[src/rtl/timer_pkg.sv]
// Shared constants for the memory-mapped interval timer: register offsets,
// TCON bit positions and the counter overflow value.
package timer_pkg;

    localparam int unsigned DATA_W = 32;

    // Word offsets inside the 16-byte register window (addr[3:2])
    localparam logic [1:0] TH_OFF   = 2'd0;
    localparam logic [1:0] TL_OFF   = 2'd1;
    localparam logic [1:0] TCON_OFF = 2'd2;
    localparam logic [1:0] TPRE_OFF = 2'd3;

    // TCON bit indices
    localparam int unsigned TCON_EN = 0;
    localparam int unsigned TCON_IE = 1;
    localparam int unsigned TCON_ST = 2;

    // Counter value at which the next tick reloads from TH
    localparam logic [DATA_W-1:0] TL_MAX = 32'hFFFF_FFFF;

    // Architectural TCON contents; bits 31:3 are not stored
    typedef struct packed {
        logic st;
        logic ie;
        logic en;
    } tcon_t;

    // Zero-extend TCON to a bus word for reads
    function automatic logic [DATA_W-1:0] tcon_word(input tcon_t t);
        return DATA_W'({t.st, t.ie, t.en});
    endfunction

endpackage

[src/rtl/timer_prescaler.sv]
// Tick divider for the interval timer: fires tick_c once every div_i+1 enabled
// cycles. The count restarts on every tick and whenever load_i signals a
// divider write, and simply holds while en_i is low.
module timer_prescaler #(
    parameter int unsigned W = 16
) (
    input  logic         clk,
    input  logic         reset,
    input  logic         en_i,
    input  logic         load_i,
    input  logic [W-1:0] div_i,
    output logic         tick_c
);

    logic [W-1:0] cnt_q;
    logic [W-1:0] cnt_d;

    // A divider write restarts the period, so no tick is issued in that cycle
    assign tick_c = en_i & ~load_i & (cnt_q == div_i);

    // Next count: restart on load or tick, advance on enabled cycles
    always_comb begin
        cnt_d = cnt_q;
        if (load_i || tick_c) begin
            cnt_d = '0;
        end else if (en_i) begin
            cnt_d = cnt_q + W'(1);
        end
    end

    // Count register
    always_ff @(posedge clk or posedge reset) begin
        if (reset) begin
            cnt_q <= '0;
        end else begin
            cnt_q <= cnt_d;
        end
    end

endmodule

[src/rtl/timer_irq_source.sv]
// Memory-mapped 32-bit interval timer with a level interrupt output.
// Registers: TH (reload), TL (counter), TCON {ST,IE,EN}, TPRE (prescaler).
// Optional feature macro TIMER_PRESCALE_EN adds the TPRE register and the
// tick divider; without it the timer ticks every enabled cycle and offset 3
// reads as zero.
module timer_irq_source
    import timer_pkg::*;
#(
    parameter logic [31:0] BASE_ADDR  = 32'h4000_0000,
    parameter int unsigned PRESCALE_W = 16
) (
    input  logic        clk,
    input  logic        reset,
    input  logic [31:0] addr,
    input  logic [31:0] wdata,
    input  logic        MemRd,
    input  logic        MemWr,
    input  logic        irq_ack,
    output logic [31:0] rdata,
    output logic        IRQ
);

    logic [DATA_W-1:0] th_q, th_d;
    logic [DATA_W-1:0] tl_q, tl_d;
    tcon_t             tcon_q, tcon_d;
    logic              irq_q, irq_d;

    logic              hit_c;
    logic [1:0]        off_c;
    logic              wr_th_c, wr_tl_c, wr_tcon_c, wr_tpre_c;
    logic              en_eff_c, ie_eff_c;
    logic              tick_c, ovf_c;
    logic [DATA_W-1:0] tpre_word_c;

    // Byte lane bits carry no meaning on this word-only window
    logic [1:0]        unused_addr;
    assign unused_addr = addr[1:0];

    // Address decode and per-register write strobes
    assign hit_c     = (addr[31:4] == BASE_ADDR[31:4]);
    assign off_c     = addr[3:2];
    assign wr_th_c   = hit_c & MemWr & (off_c == TH_OFF);
    assign wr_tl_c   = hit_c & MemWr & (off_c == TL_OFF);
    assign wr_tcon_c = hit_c & MemWr & (off_c == TCON_OFF);
    assign wr_tpre_c = hit_c & MemWr & (off_c == TPRE_OFF);

    // A TCON write governs this cycle's counting and interrupt enable
    assign en_eff_c = wr_tcon_c ? wdata[TCON_EN] : tcon_q.en;
    assign ie_eff_c = wr_tcon_c ? wdata[TCON_IE] : tcon_q.ie;

`ifdef TIMER_PRESCALE_EN
    logic [PRESCALE_W-1:0] tpre_q, tpre_d;

    // Prescaler register write
    always_comb begin
        tpre_d = tpre_q;
        if (wr_tpre_c) begin
            tpre_d = wdata[PRESCALE_W-1:0];
        end
    end

    // Prescaler register
    always_ff @(posedge clk or posedge reset) begin
        if (reset) begin
            tpre_q <= '0;
        end else begin
            tpre_q <= tpre_d;
        end
    end

    timer_prescaler #(
        .W (PRESCALE_W)
    ) u_prescaler (
        .clk    (clk),
        .reset  (reset),
        .en_i   (en_eff_c),
        .load_i (wr_tpre_c),
        .div_i  (tpre_q),
        .tick_c (tick_c)
    );

    assign tpre_word_c = DATA_W'(tpre_q);
`else
    localparam int unsigned unused_prescale_w = PRESCALE_W;
    logic                   unused_wr_tpre;

    assign unused_wr_tpre = wr_tpre_c;
    assign tick_c         = en_eff_c;
    assign tpre_word_c    = '0;
`endif

    // An overflow only happens when software is not overwriting TL this cycle
    assign ovf_c = tick_c & ~wr_tl_c & (tl_q == TL_MAX);

    // Register file next state with write/tick/status priorities
    always_comb begin
        th_d   = th_q;
        tl_d   = tl_q;
        tcon_d = tcon_q;

        if (wr_th_c) begin
            th_d = wdata;
        end

        // Reload uses the TH value held before any same-cycle TH write
        if (wr_tl_c) begin
            tl_d = wdata;
        end else if (tick_c) begin
            tl_d = (tl_q == TL_MAX) ? th_q : tl_q + DATA_W'(1);
        end

        tcon_d.en = en_eff_c;
        tcon_d.ie = ie_eff_c;

        // Hardware set outranks software write and acknowledge
        if (ovf_c && ie_eff_c) begin
            tcon_d.st = 1'b1;
        end else if (wr_tcon_c) begin
            tcon_d.st = wdata[TCON_ST];
        end else if (irq_ack) begin
            tcon_d.st = 1'b0;
        end

        irq_d = tcon_d.ie & tcon_d.st;
    end

    // State registers
    always_ff @(posedge clk or posedge reset) begin
        if (reset) begin
            th_q   <= '0;
            tl_q   <= '0;
            tcon_q <= '0;
            irq_q  <= 1'b0;
        end else begin
            th_q   <= th_d;
            tl_q   <= tl_d;
            tcon_q <= tcon_d;
            irq_q  <= irq_d;
        end
    end

    // Zero-latency read mux; idle bus reads zero
    always_comb begin
        rdata = '0;
        if (hit_c && MemRd) begin
            unique case (off_c)
                TH_OFF:   rdata = th_q;
                TL_OFF:   rdata = tl_q;
                TCON_OFF: rdata = tcon_word(tcon_q);
                default:  rdata = tpre_word_c;
            endcase
        end
    end

    assign IRQ = irq_q;

endmodule

[config.mk]
export PLATFORM = asap7
export DESIGN_NAME = timer_irq_source
export DESIGN_NICKNAME = d
export VERILOG_FILES = /design/src/rtl/timer_pkg.sv /design/src/rtl/timer_prescaler.sv /design/src/rtl/timer_irq_source.sv
export SDC_FILE = /design/constraint.sdc
export NUM_CORES = 1
export LEC_CHECK = 0
export BUFFER_PORTS_ARGS = -buffer_cell BUFx2_ASAP7_75t_R
export CAP_MARGIN = 30
export CORE_ASPECT_RATIO = 1.5
export CORE_UTILIZATION = 30
export CORNER = BC
export DETAILED_ROUTE_END_ITERATION = 6
export GPL_ROUTABILITY_DRIVEN = 0
export PLACE_DENSITY = 0.48
export SLEW_MARGIN = 25
export SYNTH_ARGS = -nofsm -noshare
export SYNTH_HDL_FRONTEND = slang
export SYNTH_HIERARCHICAL = 1
export SYNTH_MINIMUM_KEEP_SIZE = 0
export SYNTH_SLANG_ARGS = --single-unit
export TNS_END_PERCENT = 10
[constraint.sdc]
# times in ps, capacitances in fF
create_clock -name clk -period 350 [get_ports clk]
set_clock_uncertainty 10 [all_clocks]
set_input_delay 17.5 -clock clk [delete_from_list [all_inputs] [get_ports clk]]
set_output_delay 17.5 -clock clk [all_outputs]
set_load 1 [all_outputs]
[asap7_excerpts/config.mk]
# From asap7/config.mk (excerpt)
# The design's config.mk overrides what is set with ?=.
export DONT_USE_CELLS          = *x1p*_ASAP7* *xp*_ASAP7*
export DONT_USE_CELLS          += SDF* ICG*
export IO_PLACER_H             ?= M4
export IO_PLACER_V             ?= M5
export MIN_ROUTING_LAYER       ?= M2
export MIN_CLK_ROUTING_LAYER   ?= M4
export MAX_ROUTING_LAYER       ?= M7
[asap7_excerpts/tech.lef]
# From asap7/lef/asap7_tech_1x_201209.lef (excerpt)
LAYER M2
  TYPE ROUTING ;
  DIRECTION HORIZONTAL ;
  WIDTH 0.018 ;
  PITCH 0.045 0.036 ;
END M2
LAYER M3
  TYPE ROUTING ;
  DIRECTION VERTICAL ;
  PITCH 0.036 ;
  WIDTH 0.018 ;
END M3
LAYER M4
  TYPE ROUTING ;
  DIRECTION HORIZONTAL ;
  PITCH 0.048 ;
  WIDTH 0.024 ;
END M4
LAYER M5
  TYPE ROUTING ;
  DIRECTION VERTICAL ;
  PITCH 0.048 ;
  WIDTH 0.024 ;
END M5
LAYER M6
  TYPE ROUTING ;
  DIRECTION HORIZONTAL ;
  PITCH 0.064 ;
  WIDTH 0.032 ;
END M6
LAYER M7
  TYPE ROUTING ;
  DIRECTION VERTICAL ;
  PITCH 0.064 ;
  WIDTH 0.032 ;
  TYPE ROUTING ;
  DIRECTION VERTICAL ;
END M7
# From asap7/lef/asap7sc7p5t_28_R_1x_220121a.lef (excerpt)
SITE asap7sc7p5t
  CLASS CORE ;
  SIZE 0.054 BY 0.270 ;
END asap7sc7p5t
[asap7_excerpts/setRC.tcl]
# From asap7/setRC.tcl (excerpt)
# kohm/um and fF/um, for estimates until the routed wires are extracted.
set_layer_rc -layer M2 -resistance 4.62311E-02 -capacitance 1.84542E-01
set_layer_rc -layer M3 -resistance 3.63251E-02 -capacitance 1.53955E-01
set_layer_rc -layer M4 -resistance 2.03083E-02 -capacitance 1.89434E-01
set_layer_rc -layer M5 -resistance 1.93005E-02 -capacitance 1.71593E-01
set_layer_rc -layer M6 -resistance 1.18619E-02 -capacitance 1.76146E-01
set_layer_rc -layer M7 -resistance 1.25311E-02 -capacitance 1.47030E-01
set_wire_rc -signal -resistance 3.23151E-02 -capacitance 1.73323E-01
set_wire_rc -clock -resistance 5.13971E-02 -capacitance 1.44549E-01
[asap7_excerpts/cells.lib]
/* An excerpt, not the whole library; the values are those that the flow read. It holds, for a
   selection of cell families, the type with the most instances after synthesis (run 1). It also
   covers part of the worst setup path after layout (run 1). Delay tables are given for some arcs of
   that path. Further tables are examples, with their first few index points only. Units and nominal
   conditions, the same in each file, are given once. Everything else is left out. */
/* asap7/lib/NLDM/asap7sc7p5t_INVBUF_RVT_FF_nldm_220122.lib.gz */
library (asap7sc7p5t_INVBUF_RVT_FF_nldm_211120) {
  delay_model : table_lookup;
  capacitive_load_unit (1,ff);
  leakage_power_unit : "1pW";
  time_unit : "1ps";
  voltage_unit : "1V";
  nom_temperature : 0;
  nom_voltage : 0.77;
  operating_conditions (PVT_0P77V_0C) {
    process : 1;
    temperature : 0;
    voltage : 0.77;
  }
  cell (BUFx2_ASAP7_75t_R) {
    area : 0.0729;
    leakage_power () {
      value : 86.9786;
    }
    pin (Y) {
      direction : output;
      function : "A";
      max_capacitance : 92.16;
    }
    pin (A) {
      direction : input;
      capacitance : 0.577042;
      rise_capacitance : 0.577042;
      fall_capacitance : 0.576706;
    }
  }
  cell (INVx1_ASAP7_75t_R) {
    area : 0.04374;
    leakage_power () {
      value : 32.6162;
    }
    pin (Y) {
      direction : output;
      function : "!A";
      max_capacitance : 46.08;
    }
    pin (A) {
      direction : input;
      capacitance : 0.683716;
      rise_capacitance : 0.683678;
      fall_capacitance : 0.683716;
    }
  }
}
/* asap7/lib/NLDM/asap7sc7p5t_OA_RVT_FF_nldm_211120.lib.gz */
library (asap7sc7p5t_OA_RVT_FF_nldm_211120) {
  cell (OA21x2_ASAP7_75t_R) {
    area : 0.10206;
    leakage_power () {
      value : 118.393;
    }
    pin (Y) {
      direction : output;
      function : "(A1 * B) + (A2 * B)";
      max_capacitance : 92.16;
    }
    pin (A1) {
      direction : input;
      capacitance : 0.618357;
      rise_capacitance : 0.61012;
      fall_capacitance : 0.618357;
    }
    pin (A2) {
      direction : input;
      capacitance : 0.64849;
      rise_capacitance : 0.64849;
      fall_capacitance : 0.648421;
    }
    pin (B) {
      direction : input;
      capacitance : 0.636321;
      rise_capacitance : 0.636321;
      fall_capacitance : 0.629252;
    }
  }
}
/* asap7/lib/NLDM/asap7sc7p5t_SIMPLE_RVT_FF_nldm_211120.lib.gz */
library (asap7sc7p5t_SIMPLE_RVT_FF_nldm_250407) {
  lu_table_template (delay_template_7x7) {
    variable_1 : input_net_transition;
    variable_2 : total_output_net_capacitance;
  }
  cell (NAND2x1_ASAP7_75t_R) {
    area : 0.08748;
    cell_leakage_power : 73.0228;
    leakage_power () {
      value : 73.0228;
    }
    pin (Y) {
      direction : output;
      function : "(!A) + (!B)";
      max_capacitance : 46.08;
    }
    pin (A) {
      direction : input;
      capacitance : 1.07898;
      rise_capacitance : 1.07898;
      fall_capacitance : 1.04531;
    }
    pin (B) {
      direction : input;
      capacitance : 1.08055;
      rise_capacitance : 1.07894;
      fall_capacitance : 1.08055;
    }
  }
  cell (NOR2x1_ASAP7_75t_R) {
    area : 0.08748;
    pin (Y) {
      direction : output;
      function : "(!A * !B)";
      max_capacitance : 46.08;
      timing () {
        related_pin : "A";
        timing_sense : negative_unate;
        timing_type : combinational;
        cell_rise (delay_template_7x7) {
          index_1 ("5, 10, 20, 40, 80, 160, 320");
          index_2 ("0.72, 1.44, 2.88, 5.76, 11.52, 23.04, 46.08");
          values ( \
            "6.86443, 8.7756, 12.5136, 19.903, 34.6269, 64.0376, 122.84", \
            "8.09743, 10.0696, 13.8263, 21.2394, 35.9857, 65.4102, 124.214", \
            "9.68593, 12.0373, 16.2116, 23.694, 38.4751, 67.9067, 126.715", \
            "11.8207, 14.7139, 19.708, 28.227, 43.2802, 72.8003, 131.671", \
            "14.3046, 18.1744, 24.5239, 34.8944, 52.2046, 82.3969, 141.324", \
            "17.0951, 22.3245, 30.7872, 44.084, 65.2124, 100.05, 160.623", \
            "20.6172, 27.5904, 38.7637, 56.2782, 83.3718, 126.063, 195.986" \
          );
        }
      }
    }
    pin (A) {
      direction : input;
      capacitance : 1.08944;
      rise_capacitance : 1.05275;
      fall_capacitance : 1.08944;
    }
    pin (B) {
      direction : input;
      capacitance : 1.10419;
      rise_capacitance : 1.10419;
      fall_capacitance : 1.10223;
    }
  }
  cell (OR3x1_ASAP7_75t_R) {
    area : 0.08748;
    pin (Y) {
      direction : output;
      function : "(A) + (B) + (C)";
      max_capacitance : 46.08;
      timing () {
        related_pin : "B";
        timing_sense : positive_unate;
        timing_type : combinational;
        cell_fall (delay_template_7x7) {
          index_1 ("5, 10, 20, 40, 80, 160, 320");
          index_2 ("0.72, 1.44, 2.88, 5.76, 11.52, 23.04, 46.08");
          values ( \
            "19.2169, 21.7814, 26.0397, 33.4254, 47.1044, 73.8192, 127.044", \
            "20.2748, 22.8326, 27.0857, 34.4821, 48.1633, 74.8882, 128.115", \
            "22.4748, 25.0305, 29.2927, 36.6892, 50.3726, 77.0935, 130.352", \
            "25.9875, 28.6273, 33.0291, 40.5594, 54.3197, 81.0686, 134.302", \
            "31.447, 34.216, 38.7115, 46.3394, 60.2711, 87.1582, 140.417", \
            "40.3625, 43.3191, 47.9924, 55.8124, 69.782, 96.7108, 150.181", \
            "54.7927, 58.0733, 63.2417, 71.4313, 85.6963, 112.686, 165.906" \
          );
        }
      }
    }
    pin (A) {
      direction : input;
      capacitance : 0.653695;
      rise_capacitance : 0.653695;
      fall_capacitance : 0.652467;
    }
    pin (B) {
      direction : input;
      capacitance : 0.613187;
      rise_capacitance : 0.60146;
      fall_capacitance : 0.613187;
    }
    pin (C) {
      direction : input;
      capacitance : 0.646268;
      rise_capacitance : 0.633163;
      fall_capacitance : 0.646268;
    }
  }
}
/* asap7/lib/NLDM/asap7sc7p5t_SEQ_RVT_FF_nldm_220123.lib */
library (asap7sc7p5t_SEQ_RVT_FF_nldm_220123) {
  lu_table_template (delay_template_7x7) {
    variable_1 : input_net_transition;
    variable_2 : total_output_net_capacitance;
  }
  power_lut_template (passive_power_template_7x1) {
    variable_1 : input_transition_time;
  }
  cell (DFFASRHQNx1_ASAP7_75t_R) {
    area : 0.37908;
    leakage_power () {
      value : 190.671;
    }
    pin (QN) {
      direction : output;
      function : "IQN";
      max_capacitance : 46.08;
      timing () {
        related_pin : "CLK";
        timing_sense : non_unate;
        timing_type : rising_edge;
        cell_fall (delay_template_7x7) {
          index_1 ("5, 10, 20, 40, 80, 160, 320");
          index_2 ("0.72, 1.44, 2.88, 5.76, 11.52, 23.04, 46.08");
          values ( \
            "36.5224, 40.4407, 46.7566, 56.3899, 71.9257, 99.6584, 153.253", \
            "38.0546, 41.9779, 48.2945, 57.9249, 73.4601, 101.169, 154.744", \
            "40.8568, 44.7739, 51.0991, 60.73, 76.2625, 103.966, 157.508", \
            "45.0069, 48.9207, 55.2367, 64.8754, 80.4174, 108.155, 161.747", \
            "50.5199, 54.4289, 60.7485, 70.3828, 85.9414, 113.695, 167.257", \
            "57.7569, 61.6462, 67.9493, 77.5765, 93.1119, 120.851, 174.49", \
            "66.8251, 70.6945, 76.9778, 86.5942, 102.135, 129.85, 183.41" \
          );
        }
      }
    }
    pin (CLK) {
      direction : input;
      capacitance : 0.503152;
      rise_capacitance : 0.503152;
      fall_capacitance : 0.502958;
      internal_power () {
        when : "(!D * !RESETN * !SETN * !QN)";
        rise_power (passive_power_template_7x1) {
          index_1 ("5, 10");
          values ( \
            "0.3345, 0.32966" \
          );
        }
      }
    }
    pin (D) {
      direction : input;
      capacitance : 0.623429;
      rise_capacitance : 0.623429;
      fall_capacitance : 0.620511;
    }
    pin (RESETN) {
      direction : input;
      capacitance : 0.802909;
      rise_capacitance : 0.802909;
      fall_capacitance : 0.800303;
    }
    pin (SETN) {
      direction : input;
      capacitance : 1.16446;
      rise_capacitance : 1.16211;
      fall_capacitance : 1.16446;
    }
    ff (IQN,IQNN) {
      clear : "!SETN";
      clocked_on : "CLK";
      next_state : "!D";
      preset : "!RESETN";
    }
  }
}
; Word-level counts from Yosys, hierarchy flattened
; Cells that the tools add are included.
[op_classes]
magnitude_cmp = 0
n_reduce_logical = 4
n_mux = 10
n_bitwise = 8
n_eq_ne = 4
addsub = 1
div = 0
multipliers = 0
n_shift = 0
[op_table]
columns = op, count
row1 = 2-to-1 mux 32 bit, 4
row2 = case mux 32 bit (3 select lines), 1
row3 = "adder 32 x 1 -> 32 bit, second input constant", 1
row4 = "equality test 32 bit, second input constant", 1
row5 = "equality test 28 x 27 -> 1 bit, second input constant", 1
row6 = AND 1 bit, 7
row7 = 2-to-1 mux 1 bit, 5
row8 = "equality test 2 x 1 -> 1 bit, second input constant", 1
row9 = "equality test 2 bit, second input constant", 1
row10 = logical AND 1 bit, 2
row11 = zero test 2 bit, 1
row12 = nonzero test 2 bit, 1
row13 = inverter 1 bit, 1
[word_totals]
rom_bits = 0
output_inout_bits = 33
reg_bits = 68
latchBits = 0
mem_bits_rw = 0
in_bits = 69
mem_count = 0
word_cells = 33

; Logic depth before layout (Yosys ltp)
; Gate-level depths: netlist (run 1).
[logic_depth]
depth_word = 9
ltp_mapped = 10
ltp_nobuf = 7

; Worst setup path after synthesis (run 1)
; OpenSTA, ideal clock, no wires.
[synth_timing]
kind = reg2reg
startpoint = reg tl_q[2]
endpoint = reg tl_q[16]
arrival_ps = 253.1
stages_incl_launch_ff = 10
n_path_buf = 3
synth_period_minus_slack_ps = 278.0
slack_ps = 72.0
setup_ps = 14.9
t_required_ps = 325.1
path_cell_list = DFFASRHQNx1 -> OR5x1 -> OR3x1 -> BUFx6f -> OR4x2 -> OR2x2 -> BUFx6f -> BUFx12f -> OAI21x1 -> AO221x1
[synth_via]
elab_chain_len = 4
elab_cells_between_ends = 5
classes_between = add/sub: 1 / eq/ne: 1 / mux: 3
[synth_lines]
columns = element, line
row1 = start: declaration, timer_irq_source.sv:24  ; logic [DATA_W-1:0] tl_q, tl_d;
row2 = start signal: assignment, timer_irq_source.sv:136  ; tl_q <= tl_d;
row3 = adder 32 x 1 -> 32 bit or equality test 32 bit (tied branches), timer_irq_source.sv:109  ; tl_d = (tl_q == TL_MAX) ? th_q : tl_q + DATA_W'(1);
row4 = 2-to-1 mux 32 bit (*), timer_irq_source.sv:109
row5 = 2-to-1 mux 32 bit (*), timer_irq_source.sv:108  ; end else if (tick_c) begin
row6 = 2-to-1 mux 32 bit (*), timer_irq_source.sv:106  ; if (wr_tl_c) begin
; Every way passes the cells marked *; elsewhere a longest branch is shown, timed or not. The select of a mux whose other input is x is not followed.
; A chain may end at the register's enable or synchronous reset.

; Final worst setup path (run 1)
[layout_timing]
startpoint = reg tl_q[2]
endpoint = reg tl_q[5]
; The elaborated chain is that of the path after synthesis.

; The excerpt's cells in the synthesized netlist (run 1)
[synth_cells_by_type]
columns = cell, count, total_area_um2
row1 = NAND2x1, 69, 6.036
row2 = DFFASRHQNx1, 68, 25.777
row3 = INVx1, 54, 2.362
row4 = OA21x2, 43, 4.389
row5 = BUFx2, 27, 1.968
row6 = NOR2x1, 17, 1.487
row7 = OR3x1, 12, 1.050
row8 = types not in the excerpt (25), 231, 26.594
row9 = all cells, 521, 69.663

; Cell delays on the worst setup path of the routed design (run 1)
; Extracted parasitics: loads include the wires, and delays are computed at the effective capacitance, not at the whole load.
[layout_launch]
kind = reg2reg
launch_clk_at_ps = 46.8
[layout_path_arcs]
columns = cell, pins, edge_in_out, input_wire_delay_ps, input_slew_ps, fanout, output_load_fF, cell_delay_ps
row1 = DFFASRHQNx1, CLK -> QN, rise -> fall, 0.0, 16.2, 5, 5.72, 59.2
row2 = OR5x1, C -> Y, fall -> fall, 0.4, 41.6, 5, 4.32, 48.3
row3 = OR3x1, B -> Y, fall -> fall, 0.7, 31.8, 2, 2.26, 29.4
row4 = OR4x2, B -> Y, fall -> fall, 0.5, 17.5, 4, 3.57, 36.7
row5 = NOR2x1, A -> Y, fall -> rise, 0.6, 18.6, 14, 12.21, 38.7
row6 = AO221x1, A2 -> Y, rise -> rise, 3.2, 78.7, 1, 0.55, 30.2
row7 = AO22x1, B1 -> Y, rise -> rise, 0.0, 9.6, 1, 0.75, 16.0
row8 = BUFx2, A -> Y, rise -> rise, 0.1, 11.0, 1, 0.85, 13.7
[layout_capture]
arrival_ps = 324.5
t_required_ps = 373.9
slack_ps = 49.3

==> results.yml, run 1 <==
cts:
  cts-root-buf: "BUFx4_ASAP7_75t_R"
  cts.htree.levels: 3
  postCtsResizedCells: 0
  clock_tree.buffer_depth: 2
  cts_tree: "built"
  cts_inserted_buffers: 9
  clock_transition_time_at_the_flip_flop_clock_pins_of_the_worst_setup_and_hold_paths_ps: 17
  insertion_delay_ps: 48
  post_cts_hold_buffer_count: 121
  postCtsSetupRepairBufs: 0
  cts.sinks: 68
route:
  avgRoutedWirePerCell_um: 2.07
  drc: 0
  routed_wl_mm: 1.93
  drt_first_pass_iters: 4
  dr_total_vias: 6155
  drt.antenna.violating_nets: 0
  first_iter_violations: 155
  vias_per_cell: 6.60
floorplanning:
  core_um2: 227
  dieArea_um2: 298
  std_cell_rows: 68
  die_h_um: 20.7
  initial_core_util: 0.307
  ios: 102
  floorplan.die.width_um: 14.4
sta:
  final.min_clock_period_ps: 301
  timing.final.setup_violations: 0
  final.setup.tns_ps: 0
  final-hold-violation-count: 0
  maxSlewHeadroom: 0.384
  finalHoldWorstSlack_ps: 9.48
  setup_repair_after_global_routing_missed_its_margin: "false"
  worst_pin_slew_ps: 197
  max_freq_mhz: 3330
  final_critical_path_setup_slack_ps: 49.3
  final_min_period_over_clock_period: 0.859
  slew_violations: 0
setup_path:
  setup.reg_to_reg.worst_slack_ps: 49
  crit_required_ps: 374
  setup.worst_path.start_class: "flop"
  critical_path_class: "reg -> reg"
  timing.critical_path.to_type: "flop"
  r2r.worst_path.cells: 7
  critPathMaxFanout: 14
  timing.critical_path.arrival_ps: 325
logic_synthesis:
  synthesis.yosys.warnings: 32
  syn-instance-count: 521
  syn_area_per_cell_um2: 0.134
  synthArstFlopShare: 1.00
  yosys-top-cells-area: "DFFASRHQNx1_ASAP7_75t_R (37%), NAND2x1_ASAP7_75t_R (8.7%), OA21x2_ASAP7_75t_R (6.3%), OA211x2_ASAP7_75t_R (5.4%), AO22x1_ASAP7_75t_R (4.5%)"
  synth_largest_area_cell: "DFFASRHQNx1_ASAP7_75t_R"
  share_of_synthesized_area_occupied_by_flip_flops_and_latches: 0.370
  yosys_most_used_dff: "DFFASRHQNx1_ASAP7_75t_R"
  synth.cell_area_um2: 69.7
  synth.ff_latch_count: 68
  synth_top_cell_area_share: 0.370
  netlist-cell-type-count: 32
finish:
  stdcell_area_um2: 92.2
  syn_to_final_growth_pct: 32.3
  design.final.nets: 861
  post_route_cells_drive_above_1_share: 0.458
  final_core_area_utilization: 0.406
  num_antenna_cells: 0
placement:
  dp_hpwl_mm: 1.29
  port_buffers: 99
  placed_area_um2: 81.4
  pre_cts_ws_ps: 59.2
global_route:
  grt_start_max_net_pins: 65
  gr-usage-m4: 0.0209
  number_of_global_route_vias_before_repair: 6136
  globalRoutem3Util: 0.178
  grt_use_total: 0.0800
  global_route_wire_length_before_repair_mm: 3.04
  globalRoutem2Util: 0.163
  globalRouteOverflowTotal: 0
  top_usage_layer: "M3"
worst_hold_path:
  hold_path_class: "in -> reg"
  hold_depth: 5
power_and_ir_drop:
  power-per-cell-area_mw_per_mm2: 5620
  power.static_leakage_nw: 56.0
  vdd.ir_drop.worst_v: 0.00200
run:
  max_cap_violations: 0
status:
  outcome: "completed"
[worst paths after layout]
check,from,to
worst min register to register,th_q[8],th_q[8]
worst min-delay path,wdata[13],th_q[13]
worst max-delay path,tl_q[2],tl_q[5]
max in group asynchronous,reset,tl_q[5]
min in group asynchronous,reset,th_q[12]
worst max register to register,tl_q[2],tl_q[5]
[worst max-delay path, cell delays in order (launching register included)]
cell and delay (ps):
DFFASRHQNx1_ASAP7_75t_R 59, OR5x1_ASAP7_75t_R 48, OR3x1_ASAP7_75t_R 29, OR4x2_ASAP7_75t_R 37, NOR2x1_ASAP7_75t_R 39, AO221x1_ASAP7_75t_R 30
AO22x1_ASAP7_75t_R 16, BUFx2_ASAP7_75t_R 14
[cells by family (layout without fill, tap and decap cells)]
logic type / count (synthesis) / in the layout / synth area share
buffers and inverters: 92 / 301 / 0.0816
XOR/XNOR: 10 / 10 / 0.0230
other: 1 / 68 / 0.000628
AO/OA/AOI/OAI: 170 / 170 / 0.286
flip-flops: 68 / 68 / 0.370
AND/OR/NAND/NOR: 180 / 180 / 0.238
[registers in the layout, indices dropped and copies added, names as in the netlist]
| signal | flops |
|---|---|
| IRQ | 1 |
| tcon_q | 3 |
| th_q | 32 |
| tl_q | 32 |
[metrics by stage]
| step | power (mW) | instances |
|---|---|---|
| floorplan | 0.241 | 588 |
| global placement | 0.265 | 795 |
| detailed placement | 0.265 | 795 |
| CTS | 0.521 | 932 |
| global route | 0.534 | 933 |
| finish | 0.518 | 933 |
[synthesized netlist by cell type (all sizes together), types with 3 or more instances]
cell type  instances
OA21              43
AND5               3
OAI22              6
NAND2             69
AND3              14
OR5               13
OR3               12
OA211             32
DFFASRHQN         68
AND2              15
OA22               3
OAI21             21
NOR2              17
AOI21              5
AO22              24
XNOR2             10
OR4               24
AO221             16
OR2               11
INV               55
BUF               37
AO21              18
[cell type report]
class / count / area, µm²
fillers: 1275 / 135
multi-input cells: 360 / 38.2
flip-flops and latches: 68 / 25.8
repair buffers: 230 / 17.0
well taps: 136 / 3.97
tie cells: 68 / 2.97
inverters: 55 / 2.45
clock buffers: 16 / 1.90
[metal layers]
| layer | up-vias | wire [µm] | part of all wire |
|---|---|---|---|
| M1 | 2344 | - | - |
| M2 | 3482 | 711 | 0.37 |
| M3 | 278 | 1030 | 0.53 |
| M4 | 51 | 132 | 0.068 |
| M5 | 0 | 58 | 0.030 |
| M6 | 0 | 0 | 0 |
| M7 | - | 0 | 0 |
[placed cells by master, fill, tap and decap left out, drive strengths merged]
| cell type | count |
|---|---|
| AND4 | 2 |
| AOI221 | 2 |
| OA22 | 3 |
| NOR2 | 17 |
| OA21 | 43 |
| AND2 | 15 |
| AND5 | 3 |
| OAI22 | 6 |
| TIEHI | 68 |
| BUF | 246 |
| AO221 | 16 |
| OA211 | 32 |
| AOI21 | 5 |
| INV | 55 |
| NAND2 | 69 |
| OR3 | 12 |
| OR2 | 11 |
| AO22 | 24 |
| AO21 | 18 |
| XNOR2 | 10 |
| OR5 | 13 |
| DFFASRHQN | 68 |
| OAI21 | 21 |
| AND3 | 14 |
| OR4 | 24 |
[where the power goes]
group | total (mW) | switching, mW | internal [mW]
clock | 0.237 | 0.107 | 0.129
sequential | 0.211 | 0.0000139 | 0.211
combinational | 0.0707 | 0.0374 | 0.0333
Power figures use the tool's default switching activity.
==> run 2, diff against run 1 <==
- BUFFER_PORTS_ARGS: -buffer_cell BUFx2_ASAP7_75t_R -> -buffer_cell BUFx4_ASAP7_75t_R
- PLACE_DENSITY: 0.48 -> 0.5
==> run 2 against run 1 <==
Worst setup slack better by 4.0 ps. Cell count is 5.6% lower. Largest cell class unchanged. Clock power is 10% lower. Register-to-register slack better by 4 ps. Critical endpoint is now tl_q[0]. Core utilization is 0.25 points lower. Die area stayed put.
==> results.yml, run 2 (synthesis results as in run 1) <==
route:
  first_iter_violations: 118
  avgRoutedWirePerCell_um: 2.21
  routed_wl_mm: 1.95
  drt_first_pass_iters: 4
  dr_total_vias: 5971
  drc: 0
  drt.antenna.violating_nets: 0
  vias_per_cell: 6.78
sta:
  maxSlewHeadroom: 0.643
  setup_repair_after_global_routing_missed_its_margin: "false"
  final_min_period_over_clock_period: 0.848
  finalHoldWorstSlack_ps: 2.03
  final-hold-violation-count: 0
  timing.final.setup_violations: 0
  slew_violations: 0
  final_critical_path_setup_slack_ps: 53.3
  worst_pin_slew_ps: 114
  final.min_clock_period_ps: 297
  max_freq_mhz: 3370
  final.setup.tns_ps: 0
finish:
  top_regs: "th_q: 32 flops, tl_q: 32 flops, tcon_q: 3 flops"
  design.final.nets: 810
  post_route_cells_drive_above_1_share: 0.420
  stdcell_area_um2: 91.6
  mostFrequentLayoutCell: "BUFx4_ASAP7_75t_R"
  num_antenna_cells: 0
  layout.cells.most_common_list: "BUFx4_ASAP7_75t_R (108), BUFx2_ASAP7_75t_R (73), NAND2x1_ASAP7_75t_R (69)"
  syn_to_final_growth_pct: 31.5
global_route:
  grt_start_max_net_pins: 45
  grt_use_total: 0.0810
  gr-usage-m4: 0.0204
  top_usage_layer: "M3"
  number_of_global_route_vias_before_repair: 5891
  globalRouteOverflowTotal: 0
  globalRoutem3Util: 0.182
  global_route_wire_length_before_repair_mm: 3.08
  globalRoutem2Util: 0.166
setup_path:
  critical_path_class: "reg -> reg"
  crit_required_ps: 376
  setup.worst_path.start_class: "flop"
  timing.critical_path.arrival_ps: 322
  timing.critical_path.to_type: "flop"
  critPathMaxFanout: 16
floorplanning:
  die_h_um: 20.7
  initial_core_util: 0.307
  ios: 102
  dieArea_um2: 298
  floorplan.die.width_um: 14.4
  core_um2: 227
  std_cell_rows: 68
cts:
  clock_tree.buffer_depth: 2
  cts.htree.levels: 3
  postCtsSetupRepairBufs: 0
  clock_transition_time_at_the_flip_flop_clock_pins_of_the_worst_setup_and_hold_paths_ps: 18
  post_cts_hold_buffer_count: 69
  cts_inserted_buffers: 9
  cts_tree: "built"
  insertion_delay_ps: 48
  postCtsResizedCells: 0
  cts.sinks: 68
  cts-root-buf: "BUFx4_ASAP7_75t_R"
placement:
  pre_cts_ws_ps: 53.6
  port_buffers: 99
  placed_area_um2: 84.9
  dp_hpwl_mm: 1.34
power_and_ir_drop:
  vdd.ir_drop.worst_v: 0.00168
  power.static_leakage_nw: 55.9
  power-per-cell-area_mw_per_mm2: 5480
status:
  outcome: "completed"
run:
  max_cap_violations: 0
worst_hold_path:
  hold_path_class: "in -> reg"
==> run 2: cell count changes in the layout (fill, tap and decap cells not counted), sizes merged <==
cell	delta
BUF	-53
INV	+1
==> run 2: final timing paths <==
path / slack, ps / startpoint / cells past startpoint / end
worst max-delay path: 53 / tl_q[0] / 6 / tl_q[0]
worst min-delay path: 2 / wdata[2] / 5 / tcon_q[2]
worst max register to register: 53 / tl_q[0] / 6 / tl_q[0]
worst min register to register: 39 / th_q[7] / 2 / th_q[7]
max in group asynchronous: 248 / reset / 7 / th_q[25]
min in group asynchronous: 7 / reset / 5 / th_q[5]
==> run 2: power by group <==
group | total [mW] | internal [mW] | switching, mW | leakage (nW)
clock network | 0.213 | 0.106 | 0.108 | 1.24
logic | 0.0787 | 0.0417 | 0.0370 | 46.7
registers | 0.210 | 0.210 | 0.0000143 | 7.97
total | 0.502 | 0.357 | 0.145 | 55.9
==> run 2: layer usage <==
| layer | wire length, µm | share of wire |
|---|---|---|
| M2 | 711 | 0.36 |
| M3 | 1050 | 0.54 |
| M4 | 131 | 0.067 |
| M5 | 57 | 0.029 |
| M6 | 0 | 0 |
| M7 | 0 | 0 |
==> run 2: metrics by stage <==
stage | utilization | total power, mW | std cells
after CTS | 0.403 | 0.506 | 880
final | 0.404 | 0.502 | 881
after floorplan | - | 0.241 | 588
after global placement | 0.371 | 0.275 | 794
after detailed placement | 0.374 | 0.278 | 796
after global routing | 0.404 | 0.517 | 881
==> run 2: cell type report <==
type | count | area (µm²)
clock buffers | 14 | 1.55
clock inverters | 1 | 0.0729
fillers | 1215 | 135
inverters | 55 | 2.45
multi-input cells | 360 | 38.2
flip-flops and latches | 68 | 25.8
well taps | 136 | 3.97
tie cells | 68 | 2.97
repair buffers | 179 | 16.7
==> run 2: worst max-delay path, stage by stage (launching register included) <==
cell                     delay [ps]
DFFASRHQNx1_ASAP7_75t_R          64
OR5x1_ASAP7_75t_R                47
OR3x1_ASAP7_75t_R                29
OR4x2_ASAP7_75t_R                37
OR2x2_ASAP7_75t_R                45
OA211x2_ASAP7_75t_R              37
OAI22x1_ASAP7_75t_R              11
==> run 3, diff against run 2 <==
- clock period: 350 -> 295 ps (I/O delays scaled with it)
==> run 3 against run 2 <==
Core utilization up 1.5 points. Global-route usage down 0.11 points. Maximum frequency up 4.1%. Combinational power up 17%. Sequential power up 19%. Power up 24%. Clock power up 32%. Critical path type unchanged. Largest cell class unchanged.
==> results.yml, run 3 (synthesis results as in run 1) <==
power_and_ir_drop:
  power-per-cell-area_mw_per_mm2: 6560
  vdd.ir_drop.worst_v: 0.00256
  fin_total_pwr_uw: 623
  power.static_leakage_nw: 60.6
cts:
  cts.htree.levels: 3
  insertion_delay_ps: 48
  clock_tree.buffer_depth: 2
  cts_inserted_buffers: 9
  cts_tree: "built"
  cts.sinks: 68
  cts-root-buf: "BUFx4_ASAP7_75t_R"
  clock_transition_time_at_the_flip_flop_clock_pins_of_the_worst_setup_and_hold_paths_ps: 18
global_route:
  globalRouteOverflowTotal: 0
  grt_start_max_net_pins: 45
  number_of_global_route_vias_before_repair: 6102
  grt_use_total: 0.0800
  global_route_wire_length_before_repair_mm: 3.03
route:
  first_iter_violations: 85
  avgRoutedWirePerCell_um: 2.10
  drt_first_pass_iters: 4
  vias_per_cell: 6.67
  dr_total_vias: 6173
  routed_wl_mm: 1.94
  drt.antenna.violating_nets: 0
  drc: 0
setup_path:
  setup.worst_path.start_class: "flop"
  critical_path_class: "reg -> reg"
  timing.critical_path.arrival_ps: 308
  crit_required_ps: 318
  timing.critical_path.to_type: "flop"
  critPathMaxFanout: 14
sta:
  worst_pin_slew_ps: 137
  final-hold-violation-count: 0
  final.min_clock_period_ps: 285
  final_min_period_over_clock_period: 0.966
  timing.final.setup_violations: 0
  max_freq_mhz: 3510
  slew_violations: 0
  setup_repair_after_global_routing_missed_its_margin: "false"
  final.setup.tns_ps: 0
  maxSlewHeadroom: 0.573
finish:
  post_route_cells_drive_above_1_share: 0.453
  top_regs: "th_q: 32 flops, tl_q: 32 flops, tcon_q: 3 flops"
  mostFrequentLayoutCell: "BUFx4_ASAP7_75t_R"
  num-fill-cells: 1268
  layout.cells.most_common_list: "BUFx4_ASAP7_75t_R (108), BUFx2_ASAP7_75t_R (102), NAND2x1_ASAP7_75t_R (69)"
  design.final.nets: 855
  num_antenna_cells: 0
  syn_to_final_growth_pct: 36.3
placement:
  dp_hpwl_mm: 1.35
  port_buffers: 99
floorplanning:
  core_um2: 227
  dieArea_um2: 298
  initial_core_util: 0.307
  ios: 102
  floorplan.die.width_um: 14.4
  std_cell_rows: 68
  die_h_um: 20.7
status:
  outcome: "completed"
run:
  max_cap_violations: 0
worst_hold_path:
  hold_path_class: "in -> reg"
## run 3: cell count changes in the layout (fill, tap and decap cells not counted), sizes merged
cell  change
BUF      +46
INV       -1
## run 3: where the power goes
group / switching (mW) / internal [mW]
Combinational: 0.0434 / 0.0483
Sequential: 0.00000841 / 0.250
Clock: 0.125 / 0.157
## run 3: per-stage QoR
| stage | utilization | hold slack, ps | cell area (µm²) | instances | worst slack (ps) |
|---|---|---|---|---|---|
| after detailed placement | 0.378 | 26.9 | 85.8 | 811 | 24.4 |
| after global placement | 0.378 | 26.7 | 85.8 | 811 | 25.0 |
| final | 0.418 | 2.27 | 95.0 | 926 | 9.91 |
| after CTS | 0.418 | 0.0839 | 94.8 | 924 | 16.1 |
| after floorplan | - | 6.50 | 72.6 | 588 | 17.0 |
| after global routing | 0.418 | 0.111 | 95.0 | 926 | 4.79 |
## run 3: worst paths after layout
kind / startpoint / end / slack (ps) / cells past startpoint
max in group asynchronous: reset / th_q[24] / 198 / 4
min reg2reg: th_q[10] / th_q[10] / 39 / 2
min in group asynchronous: reset / th_q[13] / 4 / 3
max: tl_q[16] / tl_q[5] / 10 / 7
min: wdata[17] / tl_q[17] / 2 / 4
max reg2reg: tl_q[16] / tl_q[5] / 10 / 7
## run 3: per-layer routing
layer / vias up / part of all wire / wire (µm) / global-route usage
M7: - / 0 / 0 / 0
M6: 0 / 0 / 0 / 0
M5: 0 / 0.030 / 59 / 0.0250
M4: 56 / 0.065 / 127 / 0.0179
M3: 291 / 0.54 / 1060 / 0.182
M2: 3495 / 0.36 / 700 / 0.160
M1: 2331 / - / - / -
## run 3: critical path, cell delays in order, from the launching register on
cell	delay, ps
DFFASRHQNx1_ASAP7_75t_R	55
OR4x1_ASAP7_75t_R	32
OR2x2_ASAP7_75t_R	21
OR4x2_ASAP7_75t_R	42
NOR2x1_ASAP7_75t_R	40
AO221x1_ASAP7_75t_R	31
AO22x1_ASAP7_75t_R	16
BUFx2_ASAP7_75t_R	14
## run 3: cell type report
class / instances / area [µm²] / share of cell area
tie cells: 68 / 2.97 / 0.0313
multi-input cells: 360 / 38.2 / 0.402
well taps: 136 / 3.97 / 0.0418
inverters: 55 / 2.45 / 0.0258
flip-flops and latches: 68 / 25.8 / 0.271
repair buffers: 224 / 19.8 / 0.208
clock buffers: 15 / 1.88 / 0.0198
## run 3: what timing repair did
action / CTS / global route
endpoints found under the hold margin: 103 / 2
hold buffers: 98 / 2
setup buffers: 0 / 0
resized for setup: 0 / 0
setup endpoints to repair: 0 / 0
